$ cat config.mk
export PLATFORM = ihp-sg13g2
export DESIGN_NAME = shifter_pipe_flat
export DESIGN_NICKNAME = d
export VERILOG_FILES = /design/src/rtl/shifter_pipe_if.sv /design/src/rtl/shifter_pipe.sv /design/src/flat_wrapper.sv
export SDC_FILE = /design/constraint.sdc
export NUM_CORES = 1
export LEC_CHECK = 0
export BUFFER_PORTS_ARGS = -buffer_cell sg13g2_buf_2
export CAP_MARGIN = 20
export CELL_PAD_IN_SITES_DETAIL_PLACEMENT = 1
export CELL_PAD_IN_SITES_GLOBAL_PLACEMENT = 1
export CORE_ASPECT_RATIO = 0.8
export CORE_MARGIN = 25
export CORE_UTILIZATION = 40
export DETAILED_ROUTE_END_ITERATION = 8
export PLACE_DENSITY_LB_ADDON = 0.1
export REMOVE_ABC_BUFFERS = 1
export SETUP_SLACK_MARGIN = 0.2
export SLEW_MARGIN = 0
export SYNTH_ARGS = -nofsm -noshare
export SYNTH_HDL_FRONTEND = slang
export SYNTH_SLANG_ARGS = --single-unit
export TNS_END_PERCENT = 30
$ cat constraint.sdc
create_clock -name clk -period 5.06 [get_ports clk]
set_clock_uncertainty 0.05 [all_clocks]
set_input_delay 1.012 -clock clk [delete_from_list [all_inputs] [get_ports clk]]
set_output_delay 1.012 -clock clk [all_outputs]
set_load 0.01 [all_outputs]
$ cat src/rtl/shifter_pipe_if.sv
// Command, operand and result bundle between sequencer/crossbar and shifter_pipe.
// master drives commands and operands; slave (the shifter) drives results and flags.
interface shifter_pipe_if #(
    parameter int DATASIZE = 16
);
    logic                ps_shf_en;
    logic [2:0]          ps_shf_cls;
    logic                ps_shf_stall;
    logic                ps_shf_ssclr;
    logic [DATASIZE-1:0] xb_dtx;
    logic [DATASIZE-1:0] xb_dty;
    logic [DATASIZE-1:0] shf_xb_dt;
    logic                shf_xb_vld;
    logic                shf_ps_sv;
    logic                shf_ps_sz;
    logic                shf_ps_ss;

    modport master (
        output ps_shf_en, ps_shf_cls, ps_shf_stall, ps_shf_ssclr, xb_dtx, xb_dty,
        input  shf_xb_dt, shf_xb_vld, shf_ps_sv, shf_ps_sz, shf_ps_ss
    );

    modport slave (
        input  ps_shf_en, ps_shf_cls, ps_shf_stall, ps_shf_ssclr, xb_dtx, xb_dty,
        output shf_xb_dt, shf_xb_vld, shf_ps_sv, shf_ps_sz, shf_ps_ss
    );
endinterface

$ cat src/rtl/shifter_pipe.sv
// Pipelined shifter: arithmetic/logical shift, rotate and leading zero/one count,
// with saturating amounts, stall freeze and a sticky overflow flag.
module shifter_pipe #(
    parameter int DATASIZE = 16,
    parameter int LAT      = 2,
    parameter int CW       = $clog2(DATASIZE) + 1
) (
    input logic           clk,
    input logic           reset,
    shifter_pipe_if.slave bus
);
    localparam int LW = $clog2(DATASIZE);

    localparam logic [2:0] CLS_ASHIFT = 3'b000;
    localparam logic [2:0] CLS_ROT    = 3'b001;
    localparam logic [2:0] CLS_LZC    = 3'b010;
    localparam logic [2:0] CLS_LOC    = 3'b011;
    localparam logic [2:0] CLS_LSHIFT = 3'b100;

    logic                stall;
    logic                s0_vld;
    logic [2:0]          s0_cls;
    logic [DATASIZE-1:0] s0_x;
    logic [DATASIZE-1:0] s0_y;

    assign stall = bus.ps_shf_stall;

    always_ff @(posedge clk) begin
        if (reset) begin
            s0_vld <= 1'b0;
            s0_cls <= '0;
            s0_x   <= '0;
            s0_y   <= '0;
        end else if (!stall) begin
            s0_vld <= bus.ps_shf_en;
            if (bus.ps_shf_en) begin
                s0_cls <= bus.ps_shf_cls;
                s0_x   <= bus.xb_dtx;
                s0_y   <= bus.xb_dty;
            end
        end
    end

    function automatic logic [CW-1:0] lead_zeros(input logic [DATASIZE-1:0] v);
        logic [CW-1:0] c;
        c = CW'(DATASIZE);
        for (int i = 0; i < DATASIZE; i++) begin
            if (v[i]) c = CW'(DATASIZE - 1 - i);
        end
        return c;
    endfunction

    logic                neg;
    logic                big;
    logic [DATASIZE:0]   ny;
    logic [DATASIZE:0]   mag;
    logic [LW-1:0]       sh;
    logic [DATASIZE-1:0] shl;
    logic [DATASIZE-1:0] sra;
    logic [DATASIZE-1:0] srl;
    logic [DATASIZE-1:0] ashl_back;
    logic [DATASIZE-1:0] lshl_back;
    logic [DATASIZE-1:0] rot_l;
    logic [DATASIZE-1:0] rot_r;
    logic [CW-1:0]       lzc;
    logic [CW-1:0]       loc;
    logic [DATASIZE-1:0] res;
    logic                res_sv;
    logic                res_sz;

    logic                c_vld;
    logic [DATASIZE-1:0] c_dt;
    logic                c_sv;
    logic                c_sz;

    // Magnitude is taken one bit wider so the most negative amount stays positive.
    always_comb begin
        neg       = s0_y[DATASIZE-1];
        ny        = {neg, s0_y};
        mag       = neg ? -ny : ny;
        big       = (mag >= (DATASIZE+1)'(DATASIZE));
        sh        = mag[LW-1:0];
        shl       = s0_x << sh;
        sra       = $signed(s0_x) >>> sh;
        srl       = s0_x >> sh;
        ashl_back = $signed(shl) >>> sh;
        lshl_back = shl >> sh;
        rot_l     = '0;
        rot_r     = '0;
        for (int i = 0; i < DATASIZE; i++) begin
            rot_l[i] = s0_x[LW'(i) - sh];
            rot_r[i] = s0_x[LW'(i) + sh];
        end
        lzc    = lead_zeros(s0_x);
        loc    = lead_zeros(~s0_x);
        res    = '0;
        res_sv = 1'b0;
        case (s0_cls)
            CLS_ASHIFT: begin
                if (!neg) begin
                    res    = big ? '0 : shl;
                    res_sv = big ? (s0_x != '0) : (ashl_back != s0_x);
                end else begin
                    res    = big ? {DATASIZE{s0_x[DATASIZE-1]}} : sra;
                end
            end
            CLS_ROT: res = neg ? rot_r : rot_l;
            CLS_LZC: begin
                res    = {{(DATASIZE-CW){1'b0}}, lzc};
                res_sv = (lzc == CW'(DATASIZE));
            end
            CLS_LOC: begin
                res    = {{(DATASIZE-CW){1'b0}}, loc};
                res_sv = (loc == CW'(DATASIZE));
            end
            CLS_LSHIFT: begin
                if (!neg) begin
                    res    = big ? '0 : shl;
                    res_sv = big ? (s0_x != '0) : (lshl_back != s0_x);
                end else begin
                    res    = big ? '0 : srl;
                end
            end
            default: begin
                res    = '0;
                res_sv = 1'b0;
            end
        endcase
        res_sz = (s0_cls <= CLS_LSHIFT) && (res == '0);
        c_vld  = s0_vld;
        c_dt   = res;
        c_sv   = s0_vld & res_sv;
        c_sz   = s0_vld & res_sz;
    end

    logic                out_vld;
    logic [DATASIZE-1:0] out_dt;
    logic                out_sv;
    logic                out_sz;

    generate
        if (LAT == 1) begin : g_direct
            assign out_vld = c_vld;
            assign out_dt  = c_dt;
            assign out_sv  = c_sv;
            assign out_sz  = c_sz;
        end else begin : g_pipe
            logic                p_vld [LAT-1];
            logic [DATASIZE-1:0] p_dt  [LAT-1];
            logic                p_sv  [LAT-1];
            logic                p_sz  [LAT-1];

            always_ff @(posedge clk) begin
                if (reset) begin
                    for (int i = 0; i < LAT-1; i++) begin
                        p_vld[i] <= 1'b0;
                        p_dt[i]  <= '0;
                        p_sv[i]  <= 1'b0;
                        p_sz[i]  <= 1'b0;
                    end
                end else if (!stall) begin
                    p_vld[0] <= c_vld;
                    p_dt[0]  <= c_dt;
                    p_sv[0]  <= c_sv;
                    p_sz[0]  <= c_sz;
                    for (int i = 1; i < LAT-1; i++) begin
                        p_vld[i] <= p_vld[i-1];
                        p_dt[i]  <= p_dt[i-1];
                        p_sv[i]  <= p_sv[i-1];
                        p_sz[i]  <= p_sz[i-1];
                    end
                end
            end

            assign out_vld = p_vld[LAT-2];
            assign out_dt  = p_dt[LAT-2];
            assign out_sv  = p_sv[LAT-2];
            assign out_sz  = p_sz[LAT-2];
        end
    endgenerate

    // Only unstalled edges count, so a result held through a stall sets the flag once.
    logic ss;
    always_ff @(posedge clk) begin
        if (reset) begin
            ss <= 1'b0;
        end else if (out_vld && out_sv && !stall) begin
            ss <= 1'b1;
        end else if (bus.ps_shf_ssclr) begin
            ss <= 1'b0;
        end
    end

    assign bus.shf_xb_vld = out_vld;
    assign bus.shf_xb_dt  = out_dt;
    assign bus.shf_ps_sv  = out_sv;
    assign bus.shf_ps_sz  = out_sz;
    assign bus.shf_ps_ss  = ss;
endmodule
$ cat src/flat_wrapper.sv
// flat-port wrapper written by rule: the top's interface ports become plain ports
module shifter_pipe_flat 
#(
    parameter int DATASIZE = 16,
    parameter int LAT      = 2,
    parameter int CW       = $clog2(DATASIZE) + 1
)
  (clk, reset, bus_ps_shf_en, bus_ps_shf_cls, bus_ps_shf_stall, bus_ps_shf_ssclr, bus_xb_dtx, bus_xb_dty, bus_shf_xb_dt, bus_shf_xb_vld, bus_shf_ps_sv, bus_shf_ps_sz, bus_shf_ps_ss);
  shifter_pipe_if #(.DATASIZE(DATASIZE)) bus_i ();
  input logic clk;
  input logic reset;
  input wire logic [$bits(bus_i.ps_shf_en)-1:0] bus_ps_shf_en;
  input wire logic [$bits(bus_i.ps_shf_cls)-1:0] bus_ps_shf_cls;
  input wire logic [$bits(bus_i.ps_shf_stall)-1:0] bus_ps_shf_stall;
  input wire logic [$bits(bus_i.ps_shf_ssclr)-1:0] bus_ps_shf_ssclr;
  input wire logic [$bits(bus_i.xb_dtx)-1:0] bus_xb_dtx;
  input wire logic [$bits(bus_i.xb_dty)-1:0] bus_xb_dty;
  output wire logic [$bits(bus_i.shf_xb_dt)-1:0] bus_shf_xb_dt;
  output wire logic [$bits(bus_i.shf_xb_vld)-1:0] bus_shf_xb_vld;
  output wire logic [$bits(bus_i.shf_ps_sv)-1:0] bus_shf_ps_sv;
  output wire logic [$bits(bus_i.shf_ps_sz)-1:0] bus_shf_ps_sz;
  output wire logic [$bits(bus_i.shf_ps_ss)-1:0] bus_shf_ps_ss;
  assign bus_i.ps_shf_en = bus_ps_shf_en;
  assign bus_i.ps_shf_cls = bus_ps_shf_cls;
  assign bus_i.ps_shf_stall = bus_ps_shf_stall;
  assign bus_i.ps_shf_ssclr = bus_ps_shf_ssclr;
  assign bus_i.xb_dtx = bus_xb_dtx;
  assign bus_i.xb_dty = bus_xb_dty;
  assign bus_shf_xb_dt = bus_i.shf_xb_dt;
  assign bus_shf_xb_vld = bus_i.shf_xb_vld;
  assign bus_shf_ps_sv = bus_i.shf_ps_sv;
  assign bus_shf_ps_sz = bus_i.shf_ps_sz;
  assign bus_shf_ps_ss = bus_i.shf_ps_ss;
  shifter_pipe #(.DATASIZE(DATASIZE), .LAT(LAT), .CW(CW)) u_core (.clk(clk), .reset(reset), .bus(bus_i));
endmodule
After elaboration in Yosys (flattened, before gate mapping)
Memory sizes are Yosys's and may differ from the RTL's.
Cells that the tools add are included.
Storage, ports and cells
  bits in registers: 37
  memories kept: 4
  memory bits (writable): 19
Memories
  u_core.g_pipe.p_dt: depth 1, width 16, read ports 1, clocked after memory_dff 0, write ports 1, RTL line shifter_pipe.sv:149  | logic [DATASIZE-1:0] p_dt [LAT-1];
  u_core.g_pipe.p_sv: depth 1, width 1, read ports 1, clocked after memory_dff 0, write ports 1, RTL line shifter_pipe.sv:150  | logic p_sv [LAT-1];
  u_core.g_pipe.p_sz: depth 1, width 1, read ports 1, clocked after memory_dff 0, write ports 1, RTL line shifter_pipe.sv:151  | logic p_sz [LAT-1];
  u_core.g_pipe.p_vld: depth 1, width 1, read ports 1, clocked after memory_dff 0, write ports 1, RTL line shifter_pipe.sv:148  | logic p_vld [LAT-1];
Cells by class
  bitwise operators: 4
  $add $sub $neg: 32
  equal/unequal tests: 8
  reduce and logical (&&, ||, !) cells: 13
  mux-type cells: 124
  $lt $le $gt $ge: 34
  shift operators: 5
Operator list (count)
  < comparator 4 x 5 -> 1 bit (second input constant): 32
  two-way mux 5 bit: 32
  binary-select mux 1 bit (select 4 bit): 32
  two-way mux 16 bit: 7
  one-hot mux 16 bit (5 select lines): 1
  two-way mux 1 bit: 50
  adder 4 bit (first input constant): 8
  != test 16 bit: 2
  right shift 16 x 4 -> 16 bit: 2
  >>> shifter 16 x 4 -> 16 bit: 2
  subtractor 4 bit (first input constant): 8
  greater-or-equal comparator 17 x 5 -> 1 bit (second input constant): 1
  two-way mux 17 bit: 1
  negation 17 bit: 1
  adder 3 x 4 -> 4 bit (first input constant): 4
  zero test 16 bit: 1
  NOT 16 bit: 1
  nonzero test 16 bit: 1
  OR reduction 16 bit: 1
  left shift 16 x 4 -> 16 bit: 1
  subtractor 3 x 4 -> 4 bit (first input constant): 4
  equality test 5 bit (second input constant): 2
  adder 2 x 4 -> 4 bit (first input constant): 2
  subtractor 1 x 4 -> 4 bit (first input constant): 2
  15 further kinds: 22

Longest topological paths before layout
Gate-level depths: netlist (run 1).
  word-level depth: 22
  depth in mapped cells: 18

Worst setup path before layout (run 1)
No wires, ideal clock.
  path kind: register to register
  from: register u_core.s0_y[2]
  to: memory u_core.g_pipe.p_sz[0]
  path buffers: 4
  cell stages (with the launch flop): 15
  slack: 2.824 ns
  data arrival time: 2.057 ns
  path through: dfrbpq_1 buf_4 buf_1 buf_1 xnor2_1 buf_1 mux4_1 mux2_1 nand2_1 o21ai_1 a221oi_1 nand3_1 nor3_1 nand4_1 o21ai_1
Between the ends
  longest elaborated chain between the ends: 11
  elaborated cells between the ends (all ways): 112
  those cells by class: add/sub (32); order compare (1); shift (3); mux (73); bitwise (1); reduce/logical (2)
RTL lines
  start, declared: RTL line shifter_pipe.sv:24  | logic [DATASIZE-1:0] s0_y;
  start signal, assigned: RTL line shifter_pipe.sv:39  | s0_y <= bus.xb_dty;
  negation 17 bit: RTL line shifter_pipe.sv:80  | mag = neg ? -ny : ny;
  two-way mux 17 bit *: RTL line shifter_pipe.sv:80
  subtractor 1 x 4 -> 4 bit (tied with other cells): RTL line shifter_pipe.sv:91  | rot_l[i] = s0_x[LW'(i) - sh];
  binary-select mux 1 bit (select 4 bit), on equally long branches: RTL line shifter_pipe.sv:91, shifter_pipe.sv:92
  two-way mux 1 bit, on equally long branches: RTL line shifter_pipe.sv:91, shifter_pipe.sv:92
  two-way mux 16 bit: RTL line shifter_pipe.sv:107  | CLS_ROT: res = neg ? rot_r : rot_l;
  one-hot mux 16 bit (5 select lines) *: RTL line shifter_pipe.sv:98  | case (s0_cls)
  zero test 16 bit *: RTL line shifter_pipe.sv:129  | res_sz = (s0_cls <= CLS_LSHIFT) && (res == '0);
  logical AND 1 bit *: RTL line shifter_pipe.sv:129
  AND 1 bit *: RTL line shifter_pipe.sv:133  | c_sz = s0_vld & res_sz;
  two-way mux 1 bit (no source line) *
  end, declared: RTL line shifter_pipe.sv:151
Every way passes the cells marked *; elsewhere a longest branch is shown, timed or not. The select of a mux whose other input is x is not followed.

Worst setup path after layout (run 1)
  from: register u_core.s0_y[15]
  to: memory u_core.g_pipe.p_sv[0]
Between the ends
  longest elaborated chain between the ends: 9
  elaborated cells between the ends (all ways): 15
  those cells by class: add/sub (1); order compare (1); eq/ne (2); shift (3); mux (7); bitwise (1)
RTL lines
  branches (longest 6 deep; another with negation 17 bit)
  one-hot mux 1 bit (4 select lines) *: RTL line shifter_pipe.sv:98
  AND 1 bit *: RTL line shifter_pipe.sv:132  | c_sv = s0_vld & res_sv;
  two-way mux 1 bit (no source line) *
  end, declared: RTL line shifter_pipe.sv:150
Every way passes the cells marked *.

==> results of run 1 <==
cell usage after synthesis (15+ instances only):
cell type and number:
inv_1 23, dfrbpq_1 56, nand4_1 25, xnor2_1 16, a221oi_1 43, nand3_1 39, buf_1 91, nor2_1 90
and2_1 27, mux2_1 93, nand2_1 170, nand2b_1 22, o21ai_1 88, buf_2 33, nor2b_1 39, a21oi_1 126
a21o_1 15, mux4_1 24, nor3_1 23, nor4_1 20, a22oi_1 34
worst max-delay path by stage:
stage | from | endpoint | slack [ns]
after CTS | u_core.s0_y[1] | u_core.g_pipe.p_sz[0] | 1.66
after detailed placement | u_core.s0_y[15] | u_core.g_pipe.p_sv[0] | 1.69
final | u_core.s0_y[15] | u_core.g_pipe.p_sv[0] | 1.52
after global placement | u_core.s0_y[1] | u_core.g_pipe.p_sz[0] | 1.72
after floorplan | u_core.s0_y[0] | u_core.g_pipe.p_sz[0] | 0.62
after global routing | u_core.s0_y[1] | u_core.g_pipe.p_sz[0] | 1.34
logic make-up (layout without fill, tap and decap cells):
logic type	Yosys count	after routing	share of synthesized area, %
AOI/OAI and AO/OA	307	307	21.90
xor gates and xnor gates	19	19	1.924
buffers and inverters	160	221	9.302
DFF	56	56	19.14
muxes	117	117	18.15
other	1	56	0.05062
and+or+nand+nor	495	495	29.54
cell usage in the layout, fill, tap and decap left out, drive strengths merged:
cell,count
nor2b,39
a21oi,127
mux4,24
nand2,171
nor4,22
dfrbpq,56
nand3,39
buf,194
inv,27
nand4,25
nor2,93
xnor2,16
and2,27
or4,4
or3,5
a22oi,34
nand2b,22
nand3b,6
or2,10
tiehi,56
mux2,93
nor3,24
o21ai,88
a21o,15
a221oi,43
and4,2
and3,6
xor2,3
sequential cells by signal, indices dropped and copies added, names as in the netlist:
name                  flops
u_core.g_pipe.p_dt       16
u_core.s0_x              16
u_core.s0_y              16
u_core.s0_cls             3
u_core.bus.shf_ps_ss      1
u_core.c_vld              1
u_core.g_pipe.p_sv        1
u_core.g_pipe.p_sz        1
u_core.g_pipe.p_vld       1
stage by stage:
stage	power (W)	util, %	hold slack, ns	instance area (µm²)	std cells
6_report	0.001387	43.33	0.2512	15220	1271
5_1_grt	0.001436	43.33	0.2720	15220	1271
4_1_cts	0.001377	43.33	0.2533	15220	1271
3_5_place_dp	0.001130	42.72	0.2449	15010	1262
3_3_place_gp	0.001128	42.72	0.2348	15010	1262
2_1_floorplan	0.0009622	-	0.2182	13560	1077
final cells by class:
| type | instances | area share [%] |
|---|---|---|
| clock buffers | 9 | 1.395 |
| repair buffers | 185 | 9.526 |
| multi-input cells | 938 | 67.37 |
| tie cells | 56 | 2.670 |
| flip-flops and latches | 56 | 18.03 |
| inverters | 27 | 1.013 |
worst max-delay path: stages, from the launching register on:
cell	delay, ns
dfrbpq_1	0.19
buf_1	0.15
buf_1	0.21
o21ai_1	0.17
xnor2_1	0.48
buf_1	0.33
buf_1	0.24
mux4_1	0.39
mux2_1	0.26
a22oi_1	0.13
nand4_1	0.16
xor2_1	0.15
nor4_2	0.16
nand4_1	0.15
a21oi_1	0.11
o21ai_1	0.07
where the power goes:
group | switching (W) | total [W] | internal [W]
combinational | 0.000311 | 0.000505 | 0.000194
clock | 0.000112 | 0.000244 | 0.000131
sequential | 0.0000155 | 0.000637 | 0.000621
total | 0.000439 | 0.00139 | 0.000947
routing by layer:
layer | vias to the layer above | routed length (µm)
Metal1 | 4365 | -
Metal2 | 4442 | 21900
Metal3 | 433 | 25160
Metal4 | 63 | 2830
Metal5 | - | 946
==> run metrics, run 1 <==
run status=completed; TAP cells=0; Starting DRT DRC Count=667; ys flop type=dfrbpq_1; synthesized netlist cell count=1,155; ant diodes=0; Buffers on Ports=59; global-route wire length before repair=74,150 µm; die area=57,390 µm²; die extent in y=219.3 µm; maximum vdd drop=1878 µV; hold wc startpoint=u_core.c_vld; DR vias/cell=7.319; post-CTS setup buffers=0; area grow syn2layout=6.150%; Netlist cell types=39; dpl hpwl=42,430 µm; Reg area=2743 µm²; setup slack after layout=1.521 ns; DR WL/cell=40.00 µm; Filler Cell Count=2,671; Yosys top cell area share=19.14%; Reg-to-Reg End=u_core.g_pipe.p_sv[0]; global route overflow=0; gr usage total=11.42%; nets=1,313; number of global-route vias before repair=9,653; area of the multi-input gates=10,250 µm²; Worst EP required=5.07 ns; final RePlAce weighted congestion=0.5955; CTS tree=done; Synth Cell Area=14,340 µm²; DRC errors left=0; period utilization=69.94%; WL final=50,850 µm; RSZ-0062 raised after global routing=no; endpoints failing hold=0; pwr/cell area=91.12 nW/µm²; worst r2r path cells=15; Hold Crit Class=flop to flop; Max transition margin=71.51%; register area share after synthesis=19.14%; Syn Area/Cell=12.41 µm²; synth warn=1; ANT nets after route=0; Worst Path Arrival=3.55 ns; initial antenna violation count=0; Worst Hold Depth=2; clk buf depth=2; CP Capture Type=flop; FF-to-FF setup slack=1.52 ns; largest net degree at the start of global routing=9; max-fanout violation count=0; hold endpoint=u_core.c_vld; worst-path fanout max=8; Leak=1173 nW; via count=9,303; synthesized flop and latch total=56; width of the die=261.7 µm; critical path type=flop to flop; Metal4 global-route usage=0.6655%; Slew Viols, Final=0; share of cells above drive strength 1=6.373%; I/O pin count=60; grt Metal3 use=20.60%; Clk Latency, worst-skew pair=0.18 ns; cts-stage hold buffer count=0; routing usage on Metal2=24.19%; H-tree lvl count=3; initial core utilization=40.82%; core area=35,130 µm²; synth top area cells=dfrbpq_1 (19%), mux2_1 (12%), nand2_1 (8.6%); max-cap violations=0; leading area contributor after synthesis=dfrbpq_1; min cycle time layout=3.539 ns; final setup violation count=0; DR pass1 iterations=5; Clock Sinks=56; Worst R2R Start=u_core.s0_y[15]; worst-margin pin slew=0.7143 ns; setup TNS=0 ns; post-cts gate resize count=0; GRT busiest layer=Metal2; startpoint types=flop; root buffer cell=buf_8; fmax=282.6 MHz; Num CTS Buffers=9; Worst-path clk slew=0.04 ns; cell row count=44; Setup WS pre-CTS=1.692 ns
No activity file was read; power rests on OpenSTA's default activity.
==> run 2: changes to the inputs <==
clock period = 3.6 ns   (was 5.06 ns; I/O delays follow)
==> run metrics, run 2 (same netlist as run 1, synthesis figures left out) <==
min cycle time layout=3.258 ns (-0.2804 ns); dpl hpwl=42,530 µm (+0.25%); root buffer cell=buf_8; CTS tree=done; DR pass1 iterations=5 (unchanged); ANT nets after route=0 (unchanged); Worst EP required=3.60 ns (-1.47 ns); initial core utilization=40.82% (unchanged); Clk Latency, worst-skew pair=0.18 ns (about the same); global route overflow=0 (unchanged); worst path buffer plus inverter count=2 (-2); run status=completed; commonest non-fill, non-tap cell in the layout=nand2_1; nets=1,339 (+2.0%); endpoints failing hold=0 (unchanged); CP max stage cell=o21ai_1; die extent in y=219.3 µm (unchanged); via count=9,384 (+0.87%); gr usage total=11.40% (-0.023 points); Clock Sinks=56 (unchanged); final RePlAce weighted congestion=0.5744 (-3.5%); biggest regs=u_core.g_pipe.p_dt x16, u_core.s0_x x16, u_core.s0_y x16; RSZ-0062 raised after global routing=no; core area=35,130 µm² (unchanged); critical path type=flop to flop; global-route wire length before repair=74,070 µm (-0.12%); worst-path fanout max=8 (unchanged); max-cap violations=0 (unchanged); max-fanout violation count=0 (unchanged); Placement Cell Area=15,110 µm² (+0.68%); die area=57,390 µm² (unchanged); setup slack after layout=0.3415 ns (-1.180 ns); critical-path cell list=or3_1 -> a221oi_1 -> buf_2 -> buf_1 -> nand2_1 -> o21ai_1 -> nor2b_1 -> a221oi_1 -> a22oi_1 -> xnor2_1 -> nor4_2 -> nand4_1 -> a21oi_1 -> o21ai_1; worst-margin pin slew=0.7779 ns (+0.06361 ns); CP Capture Type=flop; DR vias/cell=7.235 (-1.2%); maximum vdd drop=3984 µV (+110%); TAP cells=0 (unchanged); Worst Path Arrival=3.26 ns (-0.29 ns); Leak=1156 nW (-1.5%); Max transition margin=68.98% (-2.5 points); initial antenna violation count=0 (unchanged); largest net degree at the start of global routing=9 (unchanged); Worst-path clk slew=0.03 ns (about the same); CP top delay family=compound AO/OA/AOI/OAI gates; DR WL/cell=39.36 µm (-1.6%); WL final=51,050 µm (+0.41%); fmax=306.9 MHz (+8.6%); Buffers on Ports=59 (unchanged); Slew Viols, Final=0 (unchanged); pwr/cell area=126.9 nW/µm² (+39%); placed instance count=1,275 (+1.0%); number of global-route vias before repair=9,729 (+0.79%); Hold Crit Class=flop to flop; Final Instance Count excl. Fillers=1,297 (+2.0%); width of the die=261.7 µm (unchanged); Final Instance Area=15,440 µm² (+1.4%); most frequent cells in the layout=nand2_1 (170), buf_1 (143), a21oi_1 (125); ant diodes=0 (unchanged); share of cells above drive strength 1=7.093% (+0.72 points); clk buf depth=2 (unchanged); DRC errors left=0 (unchanged); period utilization=90.51% (+21 points); I/O pin count=60 (unchanged); Starting DRT DRC Count=656 (-1.6%); startpoint types=flop; CP max stage delay=0.47 ns (about the same); final setup violation count=0 (unchanged); final core utilization=43.95% (+0.62 points); area grow syn2layout=7.669%; cell row count=44 (unchanged); Num CTS Buffers=9 (unchanged); H-tree lvl count=3 (unchanged); Setup WS pre-CTS=0.2619 ns (-1.430 ns)
==> run 2: final cells by class <==
type / instances / area (µm²)
fillers: 2688 / 19690
tie cells: 56 / 406.4
clock buffers: 9 / 212.3
inverters: 27 / 156.0
repair buffers: 211 / 1660
flip-flops and latches: 56 / 2743
multi-input cells: 938 / 10260
==> run 2: final timing paths <==
check,start,to,slack [ns],depth (start not counted)
setup / recovery,u_core.s0_y[2],u_core.g_pipe.p_sv[0],0.34,14
hold / removal,u_core.g_pipe.p_dt[0][3],u_core.g_pipe.p_dt[0][3],0.25,2
setup reg to reg,u_core.s0_y[2],u_core.g_pipe.p_sv[0],0.34,14
hold reg to reg,u_core.g_pipe.p_dt[0][3],u_core.g_pipe.p_dt[0][3],0.25,2
==> run 2: worst register-to-register path: cells and delay by family, from the launching register on <==
family | cells | stage delay, ns
flip-flops | 1 | 0.28
buffers and inverters | 2 | 0.37
AO/OA/AOI/OAI | 6 | 1.29
AND/OR/NAND/NOR | 5 | 1.02
XOR/XNOR | 1 | 0.13
==> run 2: where the power goes <==
group,switching [W],total [W],internal (W)
sequential,0.0000207,0.000894,0.000873
clock,0.000155,0.000341,0.000184
combinational,0.000443,0.000724,0.000280
total,0.000619,0.00196,0.00134
==> run 2: per-layer routing <==
metal | share of wire [%] | wire (µm) | vias to the layer above | GRT usage (%)
Metal5 | 0.63 | 324 | - | 0.1797
Metal4 | 5.2 | 2649 | 25 | 0.2571
Metal3 | 50 | 25690 | 390 | 20.79
Metal2 | 44 | 22390 | 4546 | 24.67
Metal1 | - | - | 4423 | -
==> run 2: per-stage QoR <==
stage	setup TNS (ns)	power [W]	hold WS, ns
2_1_floorplan	-6.940	0.001352	0.2182
3_3_place_gp	0	0.001591	0.2338
3_5_place_dp	0	0.001595	0.2448
4_1_cts	0	0.001940	0.2564
5_1_grt	0	0.002032	0.2754
6_report	0	0.001958	0.2505
==> run 2: repair_timing <==
| item | 4_1_cts | 5_1_grt |
|---|---|---|
| hold buffers | 0 | 0 |
| endpoints found under the setup margin | 0 | 2 |
| setup buffers | 0 | 13 |
| resized for setup | 0 | 5 |
==> run 3: changes to the inputs <==
CORE_UTILIZATION = 49   (was 40)
==> run metrics, run 3 (same netlist as run 1, synthesis figures left out) <==
startpoint types=flop; Max transition margin=69.46% (+0.48 points); cell row count=40 (-9.1%); DRC errors left=0 (unchanged); Setup WS pre-CTS=0.3465 ns (+0.08456 ns); initial antenna violation count=0 (unchanged); die extent in y=203.0 µm (-7.4%); dpl hpwl=40,170 µm (-5.6%); die area=48,970 µm² (-15%); Reg area=2743 µm² (unchanged); cts-stage hold buffer count=0 (unchanged); CP Capture Type=flop; global route overflow=0 (unchanged); Filler Cell Count=2,184 (-19%); FF-to-FF setup slack=0.29 ns (-0.05 ns); worst r2r path cells=14 (unchanged); final core utilization=53.27% (+9.3 points); clk buf depth=2 (unchanged); endpoints failing hold=0 (unchanged); Clock Sinks=56 (unchanged); wire length on Metal3=22,570 µm (-12%); Buffers on Ports=59 (unchanged); final RePlAce weighted congestion=0.5885 (+2.5%); worst-margin pin slew=0.7658 ns (-0.01212 ns); DR vias/cell=7.256 (+0.28%); routing usage on Metal2=28.52% (+3.9 points); Metal4 wire len=3401 µm (+28%); Worst-path clk slew=0.03 ns (about the same); period utilization=91.90% (+1.4 points); setup slack after layout=0.2917 ns (-0.04982 ns); pwr/cell area=125.9 nW/µm² (-0.76%); area of the multi-input gates=10,250 µm² (about the same); Metal2 WL=21,290 µm (-4.9%); GRT busiest layer=Metal2; most frequent cells in the layout=nand2_1 (170), buf_1 (138), a21oi_1 (126); ANT nets after route=0 (unchanged); DR WL/cell=37.10 µm (-5.7%); CP startpoint=u_core.s0_y[15]; final setup violation count=0 (unchanged); global-route wire length before repair=71,270 µm (-3.8%); RSZ-0062 raised after global routing=no; fmax=302.3 MHz (-1.5%); max-cap violations=0 (unchanged); area grow syn2layout=7.049%; Hold Crit Class=flop to flop; CTS tree=done; commonest non-fill, non-tap cell in the layout=nand2_1; via count=9,338 (-0.49%); core area=28,810 µm² (-18%); Reg-to-Reg End=u_core.g_pipe.p_sv[0]; CP Capture Point=u_core.g_pipe.p_sv[0]; worst hold slack=0.2483 ns (-0.002244 ns); number of global-route vias before repair=9,543 (-1.9%); WL final=47,750 µm (-6.5%); grt Metal3 use=21.63% (+0.83 points); gr usage total=12.68% (+1.3 points); ant diodes=0 (unchanged); root buffer cell=buf_8; Slew Viols, Final=0 (unchanged); H-tree lvl count=3 (unchanged); Metal4 global-route usage=0.9505% (+0.69 points); run status=completed; initial core utilization=49.76% (+8.9 points); TAP cells=0 (unchanged); Clk Latency, worst-skew pair=0.18 ns (about the same); Worst Path Arrival=3.32 ns (+0.06 ns); width of the die=241.2 µm (-7.8%); Worst R2R Start=u_core.s0_y[15]; critical path type=flop to flop; post-cts gate resize count=0 (unchanged); largest net degree at the start of global routing=9 (unchanged); Num CTS Buffers=9 (unchanged); worst-path fanout max=8 (unchanged); biggest regs=u_core.g_pipe.p_dt x16, u_core.s0_x x16, u_core.s0_y x16; DR pass1 iterations=5 (unchanged); nets=1,329 (-0.75%); I/O pin count=60 (unchanged); Worst EP required=3.61 ns (about the same); maximum vdd drop=3873 µV (-2.8%); min cycle time layout=3.308 ns (+0.04982 ns); Leak=766.4 nW (-34%); share of cells above drive strength 1=6.605% (-0.49 points); Starting DRT DRC Count=893 (+36%); max-fanout violation count=0 (unchanged)
-- run 3: per-stage QoR --
step                total power [W]  instances  TNS, ns  instance area [µm²]
CTS                        0.001912       1283        0                15310
global route               0.002008       1287        0                15350
global placement           0.001570       1274        0                15100
finish                     0.001932       1287        0                15350
detailed placement         0.001581       1274        0                15100
floorplan                  0.001352       1077   -6.940                13560
-- run 3: area by class of cell --
cell class                 instances  area share [%]
clock buffer                       9           1.383
inverter                          27           1.005
multi-input combinational        938           66.80
sequential                        56           17.87
tie                               56           2.648
timing repair buffer             201           10.28
-- run 3: worst max-delay path, stage by stage (launching register included) --
cell      delay, ns
dfrbpq_1       0.19
buf_1          0.16
buf_1          0.21
xnor2_1        0.32
nor2_2         0.21
a221oi_1       0.34
mux4_1         0.40
nor2_1         0.08
a221oi_1       0.33
a22oi_1        0.17
xnor2_1        0.14
nor4_2         0.15
nand4_1        0.26
a21oi_1        0.12
o21ai_1        0.05
-- run 3: per-layer routing --
metal	part of all wire, %	vias to the layer above
Metal1	-	4399
Metal2	45	4435
Metal3	47	469
Metal4	7.1	35
Metal5	1.0	-
-- run 3: report_power, final --
part	total, W	switching [W]	internal (W)
Clock	0.000332	0.000147	0.000184
Combinational	0.000708	0.000429	0.000279
Sequential	0.000892	0.0000187	0.000874
-- run 3: how the worst min path moves through the flow --
stage                     cells after the start                         to                      start
after floorplan                               2               u_core.c_vld               u_core.c_vld
after global placement                        2               u_core.c_vld               u_core.c_vld
after detailed placement                      2  u_core.g_pipe.p_dt[0][12]  u_core.g_pipe.p_dt[0][12]
after CTS                                     2       u_core.bus.shf_ps_ss       u_core.bus.shf_ps_ss
after global routing                          2       u_core.bus.shf_ps_ss       u_core.bus.shf_ps_ss
final                                         2       u_core.bus.shf_ps_ss       u_core.bus.shf_ps_ss
-- run 3: repair_timing --
item	CTS	global route
endpoints found under the hold margin	0	0
setup buffers	0	4
endpoints found under the setup margin	0	1
